The PDK used here is ASAP7 with modified .lib files: the timing, capacitance and power values were changed, while the .lef, .gds and wire RC files are unchanged. All results below are for the modified .lib, and differ from what the original PDK gives.

--- config.mk ---
export PLATFORM = asap7
export DESIGN_NAME = lsq_mem_ctrl
export DESIGN_NICKNAME = d
export VERILOG_FILES = /design/src/rtl/lsq_mem_ctrl_pkg.sv /design/src/rtl/lsq_mem_ctrl_mem_align.sv /design/src/rtl/lsq_mem_ctrl.sv
export SDC_FILE = /design/constraint.sdc
export NUM_CORES = 1
export LEC_CHECK = 0
export ABC_AREA = 1
export BUFFER_PORTS_ARGS = -buffer_cell BUFx2_ASAP7_75t_R
export CORE_UTILIZATION = 35
export CORNER = TC
export DETAILED_ROUTE_END_ITERATION = 16
export PLACE_DENSITY = 0.64
export SYNTH_ARGS = -nofsm -noshare
export SYNTH_HDL_FRONTEND = slang
export SYNTH_HIERARCHICAL = 1
export SYNTH_MINIMUM_KEEP_SIZE = 0
export SYNTH_SLANG_ARGS = --single-unit
export TC_NLDM_LIB_FILES = /design/modified/asap7sc7p5t_AO_RVT_TT_nldm_211120.lib /design/modified/asap7sc7p5t_INVBUF_RVT_TT_nldm_220122.lib /design/modified/asap7sc7p5t_OA_RVT_TT_nldm_211120.lib /design/modified/asap7sc7p5t_SIMPLE_RVT_TT_nldm_211120.lib /design/modified/asap7sc7p5t_SEQ_RVT_TT_nldm_220123.lib
--- constraint.sdc ---
# times in ps, capacitances in fF
create_clock -name clk -period 260 [get_ports clk]
set_input_delay 52 -clock clk [delete_from_list [all_inputs] [get_ports clk]]
set_output_delay 52 -clock clk [all_outputs]
set_load 2 [all_outputs]
--- src/rtl/lsq_mem_ctrl_pkg.sv ---
// ---------------------------------------------------------------------------
// rv32i_types : shared LSQ/ROB types, controller states, funct3 codes. Rev 1.0
// ---------------------------------------------------------------------------
`timescale 1ns/1ps
`default_nettype none

package rv32i_types;

  localparam int ROB_NUM_BITS  = 4;
  localparam int PHYS_REG_BITS = 6;

  typedef logic [ROB_NUM_BITS-1:0] rob_num_t;

  typedef struct packed {
    logic                     is_store;
    logic [2:0]               funct3;
    logic [31:0]              addr;
    logic [31:0]              wdata;
    rob_num_t                 rob_num;
    logic [PHYS_REG_BITS-1:0] pd;
  } lsq_entry_t;

  typedef enum logic [1:0] {
    IDLE        = 2'd0,
    WAIT_COMMIT = 2'd1,
    REQ         = 2'd2,
    DRAIN       = 2'd3
  } lsq_ctrl_state_t;

  localparam logic [2:0] LB  = 3'b000;
  localparam logic [2:0] LH  = 3'b001;
  localparam logic [2:0] LW  = 3'b010;
  localparam logic [2:0] LBU = 3'b100;
  localparam logic [2:0] LHU = 3'b101;
  localparam logic [2:0] SB  = 3'b000;
  localparam logic [2:0] SH  = 3'b001;
  localparam logic [2:0] SW  = 3'b010;

endpackage

`default_nettype wire

--- src/rtl/lsq_mem_ctrl_mem_align.sv ---
// ---------------------------------------------------------------------------
// mem_align : byte-lane masks, store-data shift and load extraction. Rev 1.0
// ---------------------------------------------------------------------------
`timescale 1ns/1ps
`default_nettype none

module mem_align
  import rv32i_types::*;
(
  input  logic [2:0]  funct3_i,
  input  logic [1:0]  offset_i,
  input  logic [31:0] wdata_i,
  input  logic [31:0] rdata_i,
  output logic [3:0]  mask_o,
  output logic [31:0] wdata_o,
  output logic [31:0] load_value_o
);

  logic [31:0] rdata_shifted;

  always_comb begin
    case (funct3_i[1:0])
      2'b00:   mask_o = 4'b0001 << offset_i;
      2'b01:   mask_o = 4'b0011 << offset_i;
      default: mask_o = 4'b1111;
    endcase
  end

  assign wdata_o       = wdata_i << {offset_i, 3'b000};
  assign rdata_shifted = rdata_i >> {offset_i, 3'b000};

  always_comb begin
    case (funct3_i)
      LB:      load_value_o = {{24{rdata_shifted[7]}},  rdata_shifted[7:0]};
      LH:      load_value_o = {{16{rdata_shifted[15]}}, rdata_shifted[15:0]};
      LBU:     load_value_o = {24'h0, rdata_shifted[7:0]};
      LHU:     load_value_o = {16'h0, rdata_shifted[15:0]};
      LW:      load_value_o = rdata_shifted;
      default: load_value_o = rdata_shifted;
    endcase
  end

endmodule

`default_nettype wire

--- src/rtl/lsq_mem_ctrl.sv ---
// ---------------------------------------------------------------------------
// lsq_mem_ctrl : sequences LSQ head entries onto the data-cache port. Rev 1.0
// ---------------------------------------------------------------------------
`timescale 1ns/1ps
`default_nettype none

module lsq_mem_ctrl
  import rv32i_types::*;
#(
  parameter int ROB_BITS  = ROB_NUM_BITS,
  parameter int PHYS_BITS = PHYS_REG_BITS
) (
  input  logic                 clk,
  input  logic                 rst,
  input  logic                 mispredict,
  input  logic                 lsq_empty,
  input  lsq_entry_t           head_entry,
  input  rob_num_t             rob_head,
  input  logic                 rob_head_valid,
  output logic                 lsq_pop,
  output logic [31:0]          dmem_addr,
  output logic [3:0]           dmem_rmask,
  output logic [3:0]           dmem_wmask,
  output logic [31:0]          dmem_wdata,
  input  logic [31:0]          dmem_rdata,
  input  logic                 dmem_resp,
  output logic                 cdb_valid,
  output logic [ROB_BITS-1:0]  cdb_rob,
  output logic [PHYS_BITS-1:0] cdb_pd,
  output logic [31:0]          cdb_value,
  output logic                 store_done
);

  lsq_ctrl_state_t state_q, state_d;
  lsq_entry_t      cur_q, cur_d;
  logic            flush_q, flush_d;

  logic                 cdb_valid_q;
  logic [ROB_BITS-1:0]  cdb_rob_q;
  logic [PHYS_BITS-1:0] cdb_pd_q;
  logic [31:0]          cdb_value_q;
  logic                 cdb_load;

  logic [3:0]  lane_mask;
  logic [31:0] lane_wdata;
  logic [31:0] load_value;

  mem_align u_mem_align (
    .funct3_i     (cur_q.funct3),
    .offset_i     (cur_q.addr[1:0]),
    .wdata_i      (cur_q.wdata),
    .rdata_i      (dmem_rdata),
    .mask_o       (lane_mask),
    .wdata_o      (lane_wdata),
    .load_value_o (load_value)
  );

  // The request is a pure function of cur_q, so it stays stable until resp.
  always_comb begin
    dmem_addr  = 32'h0;
    dmem_rmask = 4'h0;
    dmem_wmask = 4'h0;
    dmem_wdata = 32'h0;
    if (state_q == REQ || state_q == DRAIN) begin
      dmem_addr = {cur_q.addr[31:2], 2'b00};
      if (cur_q.is_store) begin
        dmem_wmask = lane_mask;
        dmem_wdata = lane_wdata;
      end else begin
        dmem_rmask = lane_mask;
      end
    end
  end

  always_comb begin
    state_d    = state_q;
    cur_d      = cur_q;
    flush_d    = flush_q;
    lsq_pop    = 1'b0;
    store_done = 1'b0;
    cdb_load   = 1'b0;
    case (state_q)
      IDLE: begin
        if (!mispredict && !lsq_empty) begin
          cur_d = head_entry;
          if (!head_entry.is_store ||
              (rob_head_valid && rob_head == head_entry.rob_num)) begin
            state_d = REQ;
          end else begin
            state_d = WAIT_COMMIT;
          end
        end
      end
      WAIT_COMMIT: begin
        if (mispredict) begin
          state_d = IDLE;
        end else if (rob_head_valid && rob_head == cur_q.rob_num) begin
          state_d = REQ;
        end
      end
      REQ: begin
        if (dmem_resp) begin
          state_d    = IDLE;
          flush_d    = 1'b0;
          lsq_pop    = !mispredict && !flush_q;
          store_done = cur_q.is_store;
          cdb_load   = !cur_q.is_store && !mispredict;
        end else if (mispredict) begin
          // A committed store must still land; only its queue pop is lost.
          if (cur_q.is_store) begin
            flush_d = 1'b1;
          end else begin
            state_d = DRAIN;
          end
        end
      end
      DRAIN: begin
        if (dmem_resp) begin
          state_d = IDLE;
        end
      end
      default: state_d = IDLE;
    endcase
  end

  always_ff @(posedge clk) begin
    if (rst) begin
      state_q     <= IDLE;
      cur_q       <= '0;
      flush_q     <= 1'b0;
      cdb_valid_q <= 1'b0;
      cdb_rob_q   <= '0;
      cdb_pd_q    <= '0;
      cdb_value_q <= 32'h0;
    end else begin
      state_q     <= state_d;
      cur_q       <= cur_d;
      flush_q     <= flush_d;
      cdb_valid_q <= cdb_load;
      if (cdb_load) begin
        cdb_rob_q   <= cur_q.rob_num;
        cdb_pd_q    <= cur_q.pd;
        cdb_value_q <= load_value;
      end
    end
  end

  assign cdb_valid = cdb_valid_q;
  assign cdb_rob   = cdb_rob_q;
  assign cdb_pd    = cdb_pd_q;
  assign cdb_value = cdb_value_q;

endmodule

`default_nettype wire

--- asap7_excerpts/config.mk ---
# Excerpt of asap7/config.mk
# A value set with ?= is a default, which the design's own settings replace.
export DONT_USE_CELLS          = *x1p*_ASAP7* *xp*_ASAP7*
export DONT_USE_CELLS          += SDF* ICG*
export MIN_ROUTING_LAYER       ?= M2
export MIN_CLK_ROUTING_LAYER   ?= M4
export MAX_ROUTING_LAYER       ?= M7
--- asap7_excerpts/tech.lef ---
# Excerpt of asap7/lef/asap7_tech_1x_201209.lef
LAYER M2
  TYPE ROUTING ;
  DIRECTION HORIZONTAL ;
  WIDTH 0.018 ;
  PITCH 0.045 0.036 ;
END M2
LAYER M3
  TYPE ROUTING ;
  DIRECTION VERTICAL ;
  PITCH 0.036 ;
  WIDTH 0.018 ;
END M3
LAYER M4
  TYPE ROUTING ;
  DIRECTION HORIZONTAL ;
  PITCH 0.048 ;
  WIDTH 0.024 ;
END M4
LAYER M5
  TYPE ROUTING ;
  DIRECTION VERTICAL ;
  PITCH 0.048 ;
  WIDTH 0.024 ;
END M5
LAYER M6
  TYPE ROUTING ;
  DIRECTION HORIZONTAL ;
  PITCH 0.064 ;
  WIDTH 0.032 ;
END M6
LAYER M7
  TYPE ROUTING ;
  DIRECTION VERTICAL ;
  PITCH 0.064 ;
  WIDTH 0.032 ;
  TYPE ROUTING ;
  DIRECTION VERTICAL ;
END M7
# Excerpt of asap7/lef/asap7sc7p5t_28_R_1x_220121a.lef
SITE asap7sc7p5t
  CLASS CORE ;
  SIZE 0.054 BY 0.270 ;
END asap7sc7p5t
--- asap7_excerpts/setRC.tcl ---
# Excerpt of asap7/setRC.tcl
# Resistance in kohm and capacitance in fF, per um of wire. Final timing uses extracted values instead.
set_layer_rc -layer M2 -resistance 4.62311E-02 -capacitance 1.84542E-01
set_layer_rc -layer M3 -resistance 3.63251E-02 -capacitance 1.53955E-01
set_layer_rc -layer M4 -resistance 2.03083E-02 -capacitance 1.89434E-01
set_layer_rc -layer M5 -resistance 1.93005E-02 -capacitance 1.71593E-01
set_layer_rc -layer M6 -resistance 1.18619E-02 -capacitance 1.76146E-01
set_layer_rc -layer M7 -resistance 1.25311E-02 -capacitance 1.47030E-01
set_wire_rc -signal -resistance 3.23151E-02 -capacitance 1.73323E-01
set_wire_rc -clock -resistance 5.13971E-02 -capacitance 1.44549E-01
--- asap7_excerpts/modified/cells.lib ---
/* modified .lib (not the original values) */
/* Excerpt of the modified library that the flow read. It holds, for a selection of cell families,
   the type with the most instances after synthesis of the first run. It also covers part of the
   worst setup path after synthesis of the first run. Some of that path's arcs have their delay
   table, with only the index points near the path's slews and loads. Of an arc's conditions, only
   those that set its delay on the path are kept. The other tables are samples, cut to their first
   index points. All files have the units and conditions of the first. Other cells, attributes and
   tables are omitted. */
/* /design/modified/asap7sc7p5t_AO_RVT_TT_nldm_211120.lib (modified) */
library (asap7sc7p5t_AO_RVT_TT_nldm_211120) {
  delay_model : table_lookup;
  capacitive_load_unit (1,ff);
  leakage_power_unit : "1pW";
  time_unit : "1ps";
  voltage_unit : "1V";
  input_threshold_pct_fall : 50;
  input_threshold_pct_rise : 50;
  nom_voltage : 0.7;
  output_threshold_pct_fall : 50;
  output_threshold_pct_rise : 50;
  slew_lower_threshold_pct_fall : 10;
  slew_lower_threshold_pct_rise : 10;
  slew_upper_threshold_pct_fall : 90;
  slew_upper_threshold_pct_rise : 90;
  lu_table_template (delay_template_7x7_x1) {
    variable_1 : input_net_transition;
    variable_2 : total_output_net_capacitance;
  }
  power_lut_template (power_template_7x7_x1) {
    variable_1 : input_transition_time;
    variable_2 : total_output_net_capacitance;
  }
  cell (AO21x2_ASAP7_75t_R) {
    area : 0.10206;
    pin (Y) {
      direction : output;
      function : "(A1 * A2) + (B)";
      timing () {
        related_pin : "B";
        timing_sense : positive_unate;
        timing_type : combinational;
        when : "(!A1 * A2)";
        cell_fall (delay_template_7x7_x1) {
          index_1 ("5, 10");
          index_2 ("1.44, 2.88");
          values ( \
            "26.1307, 29.7194", \
            "27.4284, 31.0158" \
          );
        }
      }
    }
    pin (A1) {
      direction : input;
      capacitance : 0.578593;
    }
    pin (A2) {
      direction : input;
      capacitance : 0.594672;
    }
    pin (B) {
      direction : input;
      capacitance : 0.595344;
    }
  }
  cell (AOI21x1_ASAP7_75t_R) {
    area : 0.11664;
    leakage_power () {
      value : 68.5579;
    }
    pin (Y) {
      direction : output;
      function : "(!A1 * !B) + (!A2 * !B)";
      internal_power () {
        related_pin : "B";
        when : "(!A1 * !A2)";
        rise_power (power_template_7x7_x1) {
          index_1 ("5, 10");
          index_2 ("0.36, 0.72");
          values ( \
            "0.240974, 0.244724", \
            "0.235516, 0.24018" \
          );
        }
      }
    }
    pin (A1) {
      direction : input;
      capacitance : 1.15702;
    }
    pin (A2) {
      direction : input;
      capacitance : 1.00182;
    }
    pin (B) {
      direction : input;
      capacitance : 1.17974;
    }
  }
}
/* /design/modified/asap7sc7p5t_INVBUF_RVT_TT_nldm_220122.lib (modified) */
library (asap7sc7p5t_INVBUF_RVT_TT_nldm_211120) {
  lu_table_template (delay_template_7x7_x1) {
    variable_1 : input_net_transition;
    variable_2 : total_output_net_capacitance;
  }
  power_lut_template (power_template_7x7_x1) {
    variable_1 : input_transition_time;
    variable_2 : total_output_net_capacitance;
  }
  cell (BUFx12f_ASAP7_75t_R) {
    area : 0.26244;
    pin (Y) {
      direction : output;
      function : "A";
      timing () {
        related_pin : "A";
        timing_sense : positive_unate;
        timing_type : combinational;
        cell_rise (delay_template_7x7_x1) {
          index_1 ("10, 20, 40");
          index_2 ("11.52, 23.04");
          values ( \
            "13.6829, 16.8339", \
            "15.9373, 19.0906", \
            "19.3917, 22.6087" \
          );
        }
      }
    }
    pin (A) {
      direction : input;
      capacitance : 2.13202;
    }
  }
  cell (BUFx2_ASAP7_75t_R) {
    area : 0.0729;
    leakage_power () {
      value : 69.5773;
    }
    pin (Y) {
      direction : output;
      function : "A";
    }
    pin (A) {
      direction : input;
      capacitance : 0.486194;
    }
  }
  cell (INVx1_ASAP7_75t_R) {
    area : 0.04374;
    leakage_power () {
      value : 21.4867;
    }
    pin (Y) {
      direction : output;
      function : "!A";
      timing () {
        related_pin : "A";
        timing_sense : negative_unate;
        timing_type : combinational;
        cell_rise (delay_template_7x7_x1) {
          index_1 ("5, 10, 20, 40");
          index_2 ("2.88, 5.76, 11.52");
          values ( \
            "14.3295, 24.8176, 45.7158", \
            "15.9279, 26.439, 47.3262", \
            "19.4714, 29.8609, 50.6385", \
            "25.9772, 36.7649, 57.512" \
          );
        }
      }
      internal_power () {
        related_pin : "A";
        rise_power (power_template_7x7_x1) {
          index_1 ("5, 10, 20");
          index_2 ("0.72, 1.44, 2.88");
          values ( \
            "0.0644353, 0.0661212, 0.0672602", \
            "0.0616056, 0.0631961, 0.0636832", \
            "0.0606134, 0.0616189, 0.0636175" \
          );
        }
      }
    }
    pin (A) {
      direction : input;
      capacitance : 0.805906;
    }
  }
}
/* /design/modified/asap7sc7p5t_OA_RVT_TT_nldm_211120.lib (modified) */
library (asap7sc7p5t_OA_RVT_TT_nldm_211120) {
  lu_table_template (delay_template_7x7_x1) {
    variable_1 : input_net_transition;
    variable_2 : total_output_net_capacitance;
  }
  cell (OA21x2_ASAP7_75t_R) {
    area : 0.10206;
    leakage_power () {
      value : 96.0239;
    }
    pin (Y) {
      direction : output;
      function : "(A1 * B) + (A2 * B)";
    }
    pin (A1) {
      direction : input;
      capacitance : 0.610152;
    }
    pin (A2) {
      direction : input;
      capacitance : 0.64338;
    }
    pin (B) {
      direction : input;
      capacitance : 0.629919;
    }
  }
  cell (OAI22x1_ASAP7_75t_R) {
    area : 0.1458;
    pin (Y) {
      direction : output;
      function : "(!A1 * !A2) + (!B1 * !B2)";
      timing () {
        related_pin : "A1";
        timing_sense : negative_unate;
        timing_type : combinational;
        when : "(!A2 * B1 * !B2)";
        cell_fall (delay_template_7x7_x1) {
          index_1 ("5, 10, 20");
          index_2 ("0.72, 1.44");
          values ( \
            "6.43781, 7.90832", \
            "7.56644, 9.01901", \
            "9.69934, 11.3318" \
          );
        }
      }
    }
    pin (A1) {
      direction : input;
      capacitance : 1.1773;
    }
    pin (A2) {
      direction : input;
      capacitance : 1.32902;
    }
    pin (B1) {
      direction : input;
      capacitance : 1.07662;
    }
    pin (B2) {
      direction : input;
      capacitance : 1.23397;
    }
  }
}
/* /design/modified/asap7sc7p5t_SIMPLE_RVT_TT_nldm_211120.lib (modified) */
library (asap7sc7p5t_SIMPLE_RVT_TT_nldm_211120) {
  lu_table_template (delay_template_7x7_x1) {
    variable_1 : input_net_transition;
    variable_2 : total_output_net_capacitance;
  }
  cell (AND3x1_ASAP7_75t_R) {
    area : 0.08748;
    leakage_power () {
      value : 74.5624;
    }
    pin (Y) {
      direction : output;
      function : "(A * B * C)";
      timing () {
        related_pin : "C";
        timing_sense : positive_unate;
        timing_type : combinational;
        cell_fall (delay_template_7x7_x1) {
          index_1 ("5, 10");
          index_2 ("1.44, 2.88, 5.76");
          values ( \
            "11.4705, 14.6151, 20.675", \
            "12.6408, 15.7945, 21.8467" \
          );
        }
      }
    }
    pin (A) {
      direction : input;
      capacitance : 0.560267;
    }
    pin (B) {
      direction : input;
      capacitance : 0.525364;
    }
    pin (C) {
      direction : input;
      capacitance : 0.524675;
    }
  }
  cell (NAND2x1_ASAP7_75t_R) {
    area : 0.08748;
    leakage_power () {
      value : 57.4784;
    }
    pin (Y) {
      direction : output;
      function : "(!A) + (!B)";
      timing () {
        related_pin : "A";
        timing_sense : negative_unate;
        timing_type : combinational;
        cell_rise (delay_template_7x7_x1) {
          index_1 ("5, 10");
          index_2 ("0.72, 1.44, 2.88");
          values ( \
            "9.6507, 12.4074, 17.7842", \
            "11.246, 14.0932, 19.4521" \
          );
        }
      }
    }
    pin (A) {
      direction : input;
      capacitance : 1.26743;
    }
    pin (B) {
      direction : input;
      capacitance : 1.26762;
    }
  }
  cell (NOR2x1_ASAP7_75t_R) {
    area : 0.08748;
    leakage_power () {
      value : 64.8296;
    }
    pin (Y) {
      direction : output;
      function : "(!A * !B)";
    }
    pin (A) {
      direction : input;
      capacitance : 1.05143;
    }
    pin (B) {
      direction : input;
      capacitance : 1.06804;
    }
  }
  cell (NOR2x2_ASAP7_75t_R) {
    area : 0.1458;
    pin (Y) {
      direction : output;
      function : "(!A * !B)";
      timing () {
        related_pin : "A";
        timing_sense : negative_unate;
        timing_type : combinational;
        cell_fall (delay_template_7x7_x1) {
          index_1 ("10, 20");
          index_2 ("5.76, 11.52");
          values ( \
            "17.1925, 26.409", \
            "20.6274, 29.7949" \
          );
        }
      }
    }
    pin (A) {
      direction : input;
      capacitance : 2.02733;
    }
    pin (B) {
      direction : input;
      capacitance : 2.15337;
    }
  }
  cell (OR3x1_ASAP7_75t_R) {
    area : 0.08748;
    leakage_power () {
      value : 70.1384;
    }
    pin (Y) {
      direction : output;
      function : "(A) + (B) + (C)";
      timing () {
        related_pin : "A";
        timing_sense : positive_unate;
        timing_type : combinational;
        cell_rise (delay_template_7x7_x1) {
          index_1 ("5, 10, 20");
          index_2 ("0.72, 1.44");
          values ( \
            "10.2446, 12.601", \
            "11.5349, 13.8869", \
            "13.7487, 16.1063" \
          );
        }
      }
    }
    pin (A) {
      direction : input;
      capacitance : 0.709811;
    }
    pin (B) {
      direction : input;
      capacitance : 0.663674;
    }
    pin (C) {
      direction : input;
      capacitance : 0.664018;
    }
  }
  cell (TIELOx1_ASAP7_75t_R) {
    area : 0.04374;
    leakage_power () {
      value : 0.64568;
    }
    pin (L) {
      direction : output;
      function : "0";
    }
  }
  cell (XNOR2x2_ASAP7_75t_R) {
    area : 0.16038;
    leakage_power () {
      value : 149.018;
    }
    pin (Y) {
      direction : output;
      function : "(A * B) + (!A * !B)";
      timing () {
        related_pin : "A";
        timing_sense : positive_unate;
        timing_type : combinational;
        when : "B";
        cell_rise (delay_template_7x7_x1) {
          index_1 ("5, 10, 20");
          index_2 ("1.44, 2.88, 5.76");
          values ( \
            "18.0987, 21.1532, 26.3985", \
            "19.053, 22.107, 27.3535", \
            "20.911, 23.9549, 29.1819" \
          );
        }
      }
    }
    pin (A) {
      direction : input;
      capacitance : 1.00183;
    }
    pin (B) {
      direction : input;
      capacitance : 0.968558;
    }
  }
}
/* /design/modified/asap7sc7p5t_SEQ_RVT_TT_nldm_220123.lib (modified) */
library (asap7sc7p5t_SEQ_RVT_TT_nldm_220123) {
  lu_table_template (delay_template_7x7) {
    variable_1 : input_net_transition;
    variable_2 : total_output_net_capacitance;
  }
  power_lut_template (passive_power_template_7x1) {
    variable_1 : input_transition_time;
  }
  cell (DFFHQNx1_ASAP7_75t_R) {
    area : 0.2916;
    leakage_power () {
      value : 135.545;
    }
    pin (QN) {
      direction : output;
      function : "IQN";
      timing () {
        related_pin : "CLK";
        timing_sense : non_unate;
        timing_type : rising_edge;
        cell_fall (delay_template_7x7) {
          index_1 ("5, 10");
          index_2 ("0.72, 1.44, 2.88");
          values ( \
            "26.33, 29.3649, 34.188", \
            "27.3385, 30.3726, 35.1962" \
          );
        }
      }
    }
    pin (CLK) {
      direction : input;
      capacitance : 0.441504;
      internal_power () {
        when : "(!D * !QN)";
        fall_power (passive_power_template_7x1) {
          index_1 ("5, 10, 20");
          values ( \
            "0.286919, 0.285203, 0.282253" \
          );
        }
      }
    }
    pin (D) {
      direction : input;
      capacitance : 0.519704;
    }
    ff (IQN,IQNN) {
      clocked_on : "CLK";
      next_state : "!D";
    }
  }
}
(results with the modified .lib)
The excerpt's cells in the synthesized netlist of the first run:

Instances and area
* INVx1: number 206, total area 9.010 µm²
* DFFHQNx1: number 124, total area 36.158 µm²
* AND3x1: number 89, total area 7.786 µm²
* OA21x2: number 82, total area 8.369 µm²
* AOI21x1: number 81, total area 9.448 µm²
* NOR2x1: number 81, total area 7.086 µm²
* BUFx2: number 49, total area 3.572 µm²
* OR3x1: number 17, total area 1.487 µm²
* OAI22x1: number 15, total area 2.187 µm²
* AO21x2: number 10, total area 1.021 µm²
* XNOR2x2: number 4, total area 0.642 µm²
* NAND2x1: number 3, total area 0.262 µm²
* NOR2x2: number 2, total area 0.292 µm²
* BUFx12f: number 1, total area 0.262 µm²
* TIELOx1: number 1, total area 0.044 µm²
* other types (19): number 268, total area 26.186 µm²
* all cells: number 1033, total area 113.811 µm²

Cell delays on the worst setup path before layout of the first run:

OpenSTA, ideal clock, no wires.

* path kind: reg-to-output
* clock arrival at the launching flip-flop: 0.0 ps

Arc by arc
* DFFHQNx1: pins CLK to QN, edge in and out rise to fall, slew at the input 0.0 ps, fanout 1, load capacitance 0.81 fF, cell delay 25.7 ps, output arrival 25.7 ps
* INVx1: pins A to Y, edge in and out fall to rise, slew at the input 11.3 ps, fanout 3, load capacitance 3.25 fF, cell delay 17.7 ps, output arrival 43.4 ps
* BUFx6f: pins A to Y, edge in and out rise to rise, slew at the input 28.4 ps, fanout 10, load capacitance 8.68 fF, cell delay 18.5 ps, output arrival 61.9 ps
* NOR2x2: pins A to Y, edge in and out rise to fall, slew at the input 12.2 ps, fanout 8, load capacitance 7.18 fF, cell delay 20.2 ps, output arrival 82.1 ps
* INVx4: pins A to Y, edge in and out fall to rise, slew at the input 29.0 ps, fanout 6, load capacitance 7.93 fF, cell delay 18.3 ps, output arrival 100.4 ps
* BUFx12f: pins A to Y, edge in and out rise to rise, slew at the input 22.2 ps, fanout 10, load capacitance 11.60 fF, cell delay 16.3 ps, output arrival 116.8 ps
* OAI22x1: pins A1 to Y, edge in and out rise to fall, slew at the input 10.0 ps, fanout 1, load capacitance 0.60 fF, cell delay 7.3 ps, output arrival 124.1 ps
* AO21x2: pins B to Y, edge in and out fall to fall, slew at the input 8.6 ps, fanout 1, load capacitance 0.51 fF, cell delay 24.8 ps, output arrival 148.8 ps
* AND3x1: pins C to Y, edge in and out fall to fall, slew at the input 8.6 ps, fanout 1, load capacitance 2.00 fF, cell delay 13.5 ps, output arrival 162.4 ps

* arrival: 162.4 ps
* data required time: 208.0 ps
* setup slack: 45.6 ps

(results with the modified .lib)
==> results of run 1 <==
-- registers in the layout, indices dropped and copies added (netlist names) --
name / flops
cur_q: 78
flush_q: 1
cdb_value: 32
cdb_pd: 6
cdb_rob: 4
state_q: 2
cdb_valid: 1
-- worst reg2reg max path, stage by stage (launching register included) --
cell and delay, ps:
DFFHQNx1 34, INVx3 18, BUFx12f 17, BUFx12f 12, BUFx3 15, AND2x2 15
OA21x2 18, OAI21x1 36, AND3x2 30, INVx2 6, INVx1 8, AOI21x1 11
OA21x2 15
-- Yosys cell counts, types with 15 or more instances --
| master | instances |
|---|---|
| OAI21x1 | 43 |
| BUFx2 | 49 |
| AO21x1 | 69 |
| AND3x1 | 89 |
| OR3x1 | 17 |
| OAI22x1 | 15 |
| INVx1 | 206 |
| AND2x2 | 84 |
| NOR2x1 | 81 |
| DFFHQNx1 | 124 |
| AOI21x1 | 81 |
| OA21x2 | 82 |
-- cell type report --
type,count,share of cell area
multi-input cells,602,0.433
flip-flops and latches,124,0.260
repair buffers,280,0.163
inverters,225,0.0742
clock buffers,21,0.0368
well taps,132,0.0276
clock inverters,10,0.00503
tie cells,2,0.000628
-- worst max-delay path by stage --
| stage | endpoint |
|---|---|
| floorplan | dmem_wdata[24] |
| global placement | cdb_value[21] |
| detailed placement | dmem_wdata[25] |
| CTS | dmem_wdata[28] |
| global route | dmem_wdata[28] |
| finish | dmem_wdata[25] |
-- where the power goes --
group / internal [mW] / switching [mW] / total, mW / leakage, nW
logic: 0.331 / 0.603 / 0.934 / 59.1
clock network: 0.340 / 0.248 / 0.588 / 4.33
registers: 0.363 / 0.0507 / 0.413 / 16.2
-- timing repair --
item	4_1_cts	5_1_grt
cloned	2	0
setup buffers	10	3
endpoints found under the setup margin	38	49
pin swaps	2	10
resized for setup	29	25
-- metrics by stage --
step / instance area, sq um / total power, mW / std cells / hold WS [ps]
after global placement: 131 / 1.31 / 1350 / 35.0
after CTS: 138 / 1.93 / 1393 / 23.7
after detailed placement: 131 / 1.31 / 1350 / 35.4
final: 139 / 1.94 / 1396 / 25.9
after floorplan: 114 / 1.20 / 1034 / 34.4
after global routing: 139 / 2.02 / 1396 / 22.4
-- kinds of logic (layout without fill, tap and decap cells) --
group,count (synthesis),after routing
AOI/OAI and AO/OA,301,301
other,1,2
DFF,124,124
xor gates and xnor gates,8,8
and+or+nand+nor,293,293
buffers and inverters,306,536
-- layer usage --
layer	vias up	track usage	wire (um)
M1	3676	-	-
M2	4570	0.197	1150
M3	517	0.148	1190
M4	129	0.0495	356
M5	0	0.0289	129
M6	0	0	0
M7	-	0	0
==> impl_metrics.py, run 1 <==
metrics = {
    "status": {
        "status": "complete, but fails checks",
        "violations": "negative setup slack",
    },
    "clocking": {
        "clkSinkCount": 124,
        "clk_pin_slew_ps": 11,
        "ctsHtreeMaxLevel": 4,
        "cts_buffers": 17,
        "root_buffer": "BUFx4",
        "clockBufferDepth": 2,
        "ctsHoldBuffers": 0,
        "clk-insertion-delay-late_ps": 55,
        "cts_tree": "built",
    },
    "hold_path": {
        "hold_end": "flush_q",
        "hp-class": "primary input to flip-flop",
        "hold_path_depth": 2,
        "min_from": "dmem_resp",
    },
    "global_routing": {
        "grt_pass1_vias": 8320,
        "overflow": 0,
        "grt_first_pass_wirelength_um": 4370,
        "grt_max_degree": 54,
        "grtUsageTotal": 0.0856,
    },
    "logic_synthesis": {
        "ys_seq_area_frac": 0.318,
        "synth_flop_cell": "DFFHQNx1",
        "yosys.area_share.simple": 0.231,
        "synth_area_sq_um": 114,
        "yosysWarnings": 33,
        "syn_avg_cell_area_sq_um": 0.110,
        "synth_area_leaders": "DFFHQNx1 (32%), AOI21x1 (8.3%), INVx1 (7.9%), OA21x2 (7.4%), AND3x1 (6.8%)",
        "synth_compound_area_frac": 0.284,
        "ys_seq_elements": 124,
        "synth_comb_area_leader": "compound AO/OA/AOI/OAI gates",
        "syn-instance-count": 1033,
        "synthArstFlopShare": 0,
        "synth_xor_xnor_area_share": 0.0113,
        "yosys.cell_types.count": 34,
        "synth_top_area_frac": 0.318,
        "synth_area_leader_cell": "DFFHQNx1",
        "synth_fa_ha_area_frac": 0,
    },
    "timing": {
        "finalHoldViolCount": 0,
        "setup_ws_ps": -7.80,
        "slew_headroom": 0.560,
        "drv_slew": 0,
        "tightest_slew_ps": 141,
        "fin_setup_tns_ps": -41.3,
        "finalCritPeriodShare": 1.03,
        "timing.fmax_ghz": 3.73,
        "rsz0062_at_grt": "yes",
        "layout_min_cycle_time_ps": 268,
        "setup_violations": 10,
        "finClkSkew_ps": 4.31,
    },
    "worst_setup_path": {
        "startpoint_type": "flip-flop",
        "rr_endpoint": "cdb_value[29]",
        "startpoint": "cur_q[42]",
        "arrival_ps": 216,
        "crit_required_ps": 208,
        "crit_path_top_delay_cell": "DFFHQNx1",
        "cp_num_buf_inv": 3,
        "reg2reg_from": "cur_q[42]",
        "slowest_delay_ps": 34,
        "path_depth": 7,
        "cp_top_family": "compound AO/OA/AOI/OAI gates",
        "crit_type": "flip-flop to primary output",
        "r2r_slack_ps": 20,
        "reg2reg_depth": 12,
        "crit_fanout": 6,
        "cp_cell_sequence": "INVx3, BUFx6f, AND2x4, AO21x1, AO21x2, AND3x1, BUFx3",
        "endpoint_kind": "primary output",
    },
    "routing": {
        "dr.pass1.iters": 4,
        "antenna_left": 0,
        "dr_total_vias": 8892,
        "wirelength_um": 2830,
        "first_iter_violations": 181,
        "vias_per_cell": 6.37,
        "drc": 0,
        "avgRoutedWirePerCell_um": 2.02,
    },
    "finish": {
        "nNetsFinal": 1372,
        "fin_util": 0.434,
        "n_fill_cell": 1704,
        "ff_latch_area_sq_um": 36.2,
        "final_cell_mix": "BUFx2 (214), INVx1 (203), DFFHQNx1 (124)",
        "layout-drive-gt1-share": 0.423,
        "final_common_cell": "BUFx2",
        "syn_to_final_growth_pct": 22.3,
        "multiInputGateArea_sq_um": 60.2,
        "insertedDiodeCount": 0,
    },
    "floorplan": {
        "die_h_um": 20.0,
        "die_x_um": 20.0,
        "num_rows": 66,
        "initial_utilization": 0.355,
        "io_pins": 237,
        "dieArea_sq_um": 401,
        "design.core.area_sq_um": 320,
    },
    "placement": {
        "dp_slack_ps": 24.0,
        "port_buffers": 234,
        "dp_hpwl_um": 2140,
        "place_congestion": 0.566,
    },
    "power_and_ir_drop": {
        "p_leak_nw": 79.6,
        "peakVddDrop_uv": 4200,
        "p_per_area_mw_per_mm2": 13900,
    },
    "flow_run": {
        "drv_cap": 0,
    },
}
No activity file was read; power rests on OpenSTA's default activity.
==> inputs of run 2 (changes only) <==
- CORE_ASPECT_RATIO: default -> 1.1
(results with the modified .lib)
==> run 2 against run 1 <==
The run still ends with negative setup slack unresolved. Register-to-register slack better by 4 ps. First-iteration DRC count down 6.1%. Global-route usage decreased by 0.26 points. Sequential power about the same. Cell count up 0.36%. Worst setup slack better by 3.6 ps.
==> impl_metrics.py, run 2 (synthesis results as in run 1) <==
metrics = {
    "finish": {
        "top_register": "cur_q",
        "final_cell_mix": "BUFx2 (225), INVx1 (203), DFFHQNx1 (123)",
        "nNetsFinal": 1370,
        "insertedDiodeCount": 0,
        "layout-drive-gt1-share": 0.424,
        "finalInstanceArea_sq_um": 138,
        "largest_register_ffs": 78,
        "fin_util": 0.433,
        "final_common_cell": "BUFx2",
        "syn_to_final_growth_pct": 21.3,
    },
    "worst_setup_path": {
        "crit_type": "flip-flop to primary output",
        "reg2reg_depth": 11,
        "startpoint_type": "flip-flop",
        "endpoint_kind": "primary output",
        "rr_endpoint": "cdb_value[26]",
        "r2r_slack_ps": 24,
        "slowest_delay_ps": 31,
        "reg2reg_from": "cur_q[42]",
        "crit_required_ps": 208,
        "cp_cell_sequence": "INVx2, BUFx6f, NOR2x2, INVx5, OAI22x1, AO21x2, AND3x1, BUFx3",
        "arrival_ps": 212,
        "crit_path_top_delay_cell": "DFFHQNx1",
        "crit_fanout": 9,
    },
    "timing": {
        "fin_setup_tns_ps": -21.3,
        "setup_ws_ps": -4.16,
        "finalHoldViolCount": 0,
        "drv_slew": 0,
        "slew_headroom": 0.596,
        "setup_violations": 8,
        "layout_min_cycle_time_ps": 264,
        "tightest_slew_ps": 129,
        "timing.fmax_ghz": 3.79,
        "finalCritPeriodShare": 1.02,
        "finClkSkew_ps": 3.62,
        "rsz0062_at_grt": "yes",
        "finalHoldWorstSlack_ps": 25.3,
    },
    "floorplan": {
        "die_h_um": 20.9,
        "design.core.area_sq_um": 319,
        "io_pins": 237,
        "dieArea_sq_um": 401,
        "num_rows": 69,
        "die_x_um": 19.2,
        "initial_utilization": 0.357,
    },
    "placement": {
        "dp_hpwl_um": 2080,
        "place_congestion": 0.574,
        "port_buffers": 234,
        "place_area_sq_um": 131,
        "dp_slack_ps": 9.92,
    },
    "hold_path": {
        "hp-class": "primary input to flip-flop",
        "min_from": "head_entry[77]",
        "hold_path_depth": 3,
        "hold_end": "cur_q[77]",
    },
    "routing": {
        "first_iter_violations": 170,
        "wirelength_um": 2730,
        "drc": 0,
        "vias_per_cell": 6.32,
        "m4WireLength_um": 347,
        "dr_total_vias": 8857,
        "wl_m3_um": 1150,
        "dr.pass1.iters": 3,
        "wl_m2_um": 1090,
        "antenna_left": 0,
        "avgRoutedWirePerCell_um": 1.95,
    },
    "power_and_ir_drop": {
        "p_leak_nw": 77.9,
        "peakVddDrop_uv": 4950,
        "p_per_area_mw_per_mm2": 13600,
    },
    "global_routing": {
        "grt_first_pass_wirelength_um": 4230,
        "grtUsageTotal": 0.0830,
        "grt_pass1_vias": 8445,
        "grt_max_degree": 63,
        "overflow": 0,
    },
    "clocking": {
        "root_buffer": "BUFx4",
        "clockBufferDepth": 2,
        "cts_tree": "built",
        "clkSinkCount": 124,
        "cts_buffers": 17,
        "clk-insertion-delay-late_ps": 55,
        "ctsHtreeMaxLevel": 4,
        "clk_pin_slew_ps": 11,
    },
    "status": {
        "status": "complete, but fails checks",
        "violations": "negative setup slack",
    },
    "flow_run": {
        "drv_cap": 0,
    },
}
==> run 2: cell types whose count changed in the layout (fill, tap and decap cells not counted), moves of 2 or more <==
cell,change
AND2x4,-5
AND2x2,+5
BUFx24,-2
BUFx3,-14
BUFx4f,+3
BUFx2,+11
==> run 2: worst max-delay path by stage <==
stage               slack (ps)  cells after the start      start             end
floorplan                   46                      8  cur_q[42]  dmem_wdata[24]
global placement            11                      7  cur_q[43]  dmem_wdata[25]
detailed placement          10                      7  cur_q[43]  dmem_wdata[24]
CTS                         -4                      8  cur_q[42]  dmem_wdata[25]
global route               -14                      8  cur_q[42]  dmem_wdata[31]
finish                      -4                      8  cur_q[42]  dmem_wdata[25]
==> run 2: power by group <==
group / leakage (nW) / internal, mW / switching (mW) / total (mW)
sequential: 16.3 / 0.363 / 0.0516 / 0.414
combinational: 57.9 / 0.326 / 0.594 / 0.920
clock: 3.74 / 0.282 / 0.257 / 0.539
total: 77.9 / 0.971 / 0.903 / 1.87
==> run 2: cell type report <==
cell class / count / area [sq um]
fillers: 1680 / 181
inverters: 225 / 10.3
repair buffers: 278 / 22.3
clock inverters: 13 / 0.977
flip-flops and latches: 124 / 36.2
well taps: 138 / 4.02
clock buffers: 19 / 4.24
multi-input cells: 602 / 59.9
tie cells: 2 / 0.0875
==> run 2: repair_timing <==
item                       CTS  global route
resized for setup           21            12
setup endpoints to repair   40            39
hold endpoints to repair     0             0
hold buffers                 0             0
gates cloned                 2             1
pin swaps                    4             3
setup buffers               11             1
==> run 2: worst max-delay path, delay by kind of cell, from the launching register on <==
family                 cells  cell delay (ps)
AOI/OAI and AO/OA          2               38
buffers and inverters      4               58
DFF                        1               31
and+or+nand+nor            2               23
==> run 2: per-stage QoR <==
step / total power, mW / cells
2_1_floorplan: 1.20 / 1034
3_3_place_gp: 1.31 / 1355
3_5_place_dp: 1.31 / 1355
4_1_cts: 1.88 / 1400
5_1_grt: 1.96 / 1401
6_report: 1.87 / 1401
==> run 2: routing by layer <==
layer  up-vias  GRT usage
M1        3673          -
M2        4562      0.180
M3         491      0.148
M4         127     0.0515
M5           4     0.0313
M6           0          0
M7           -          0
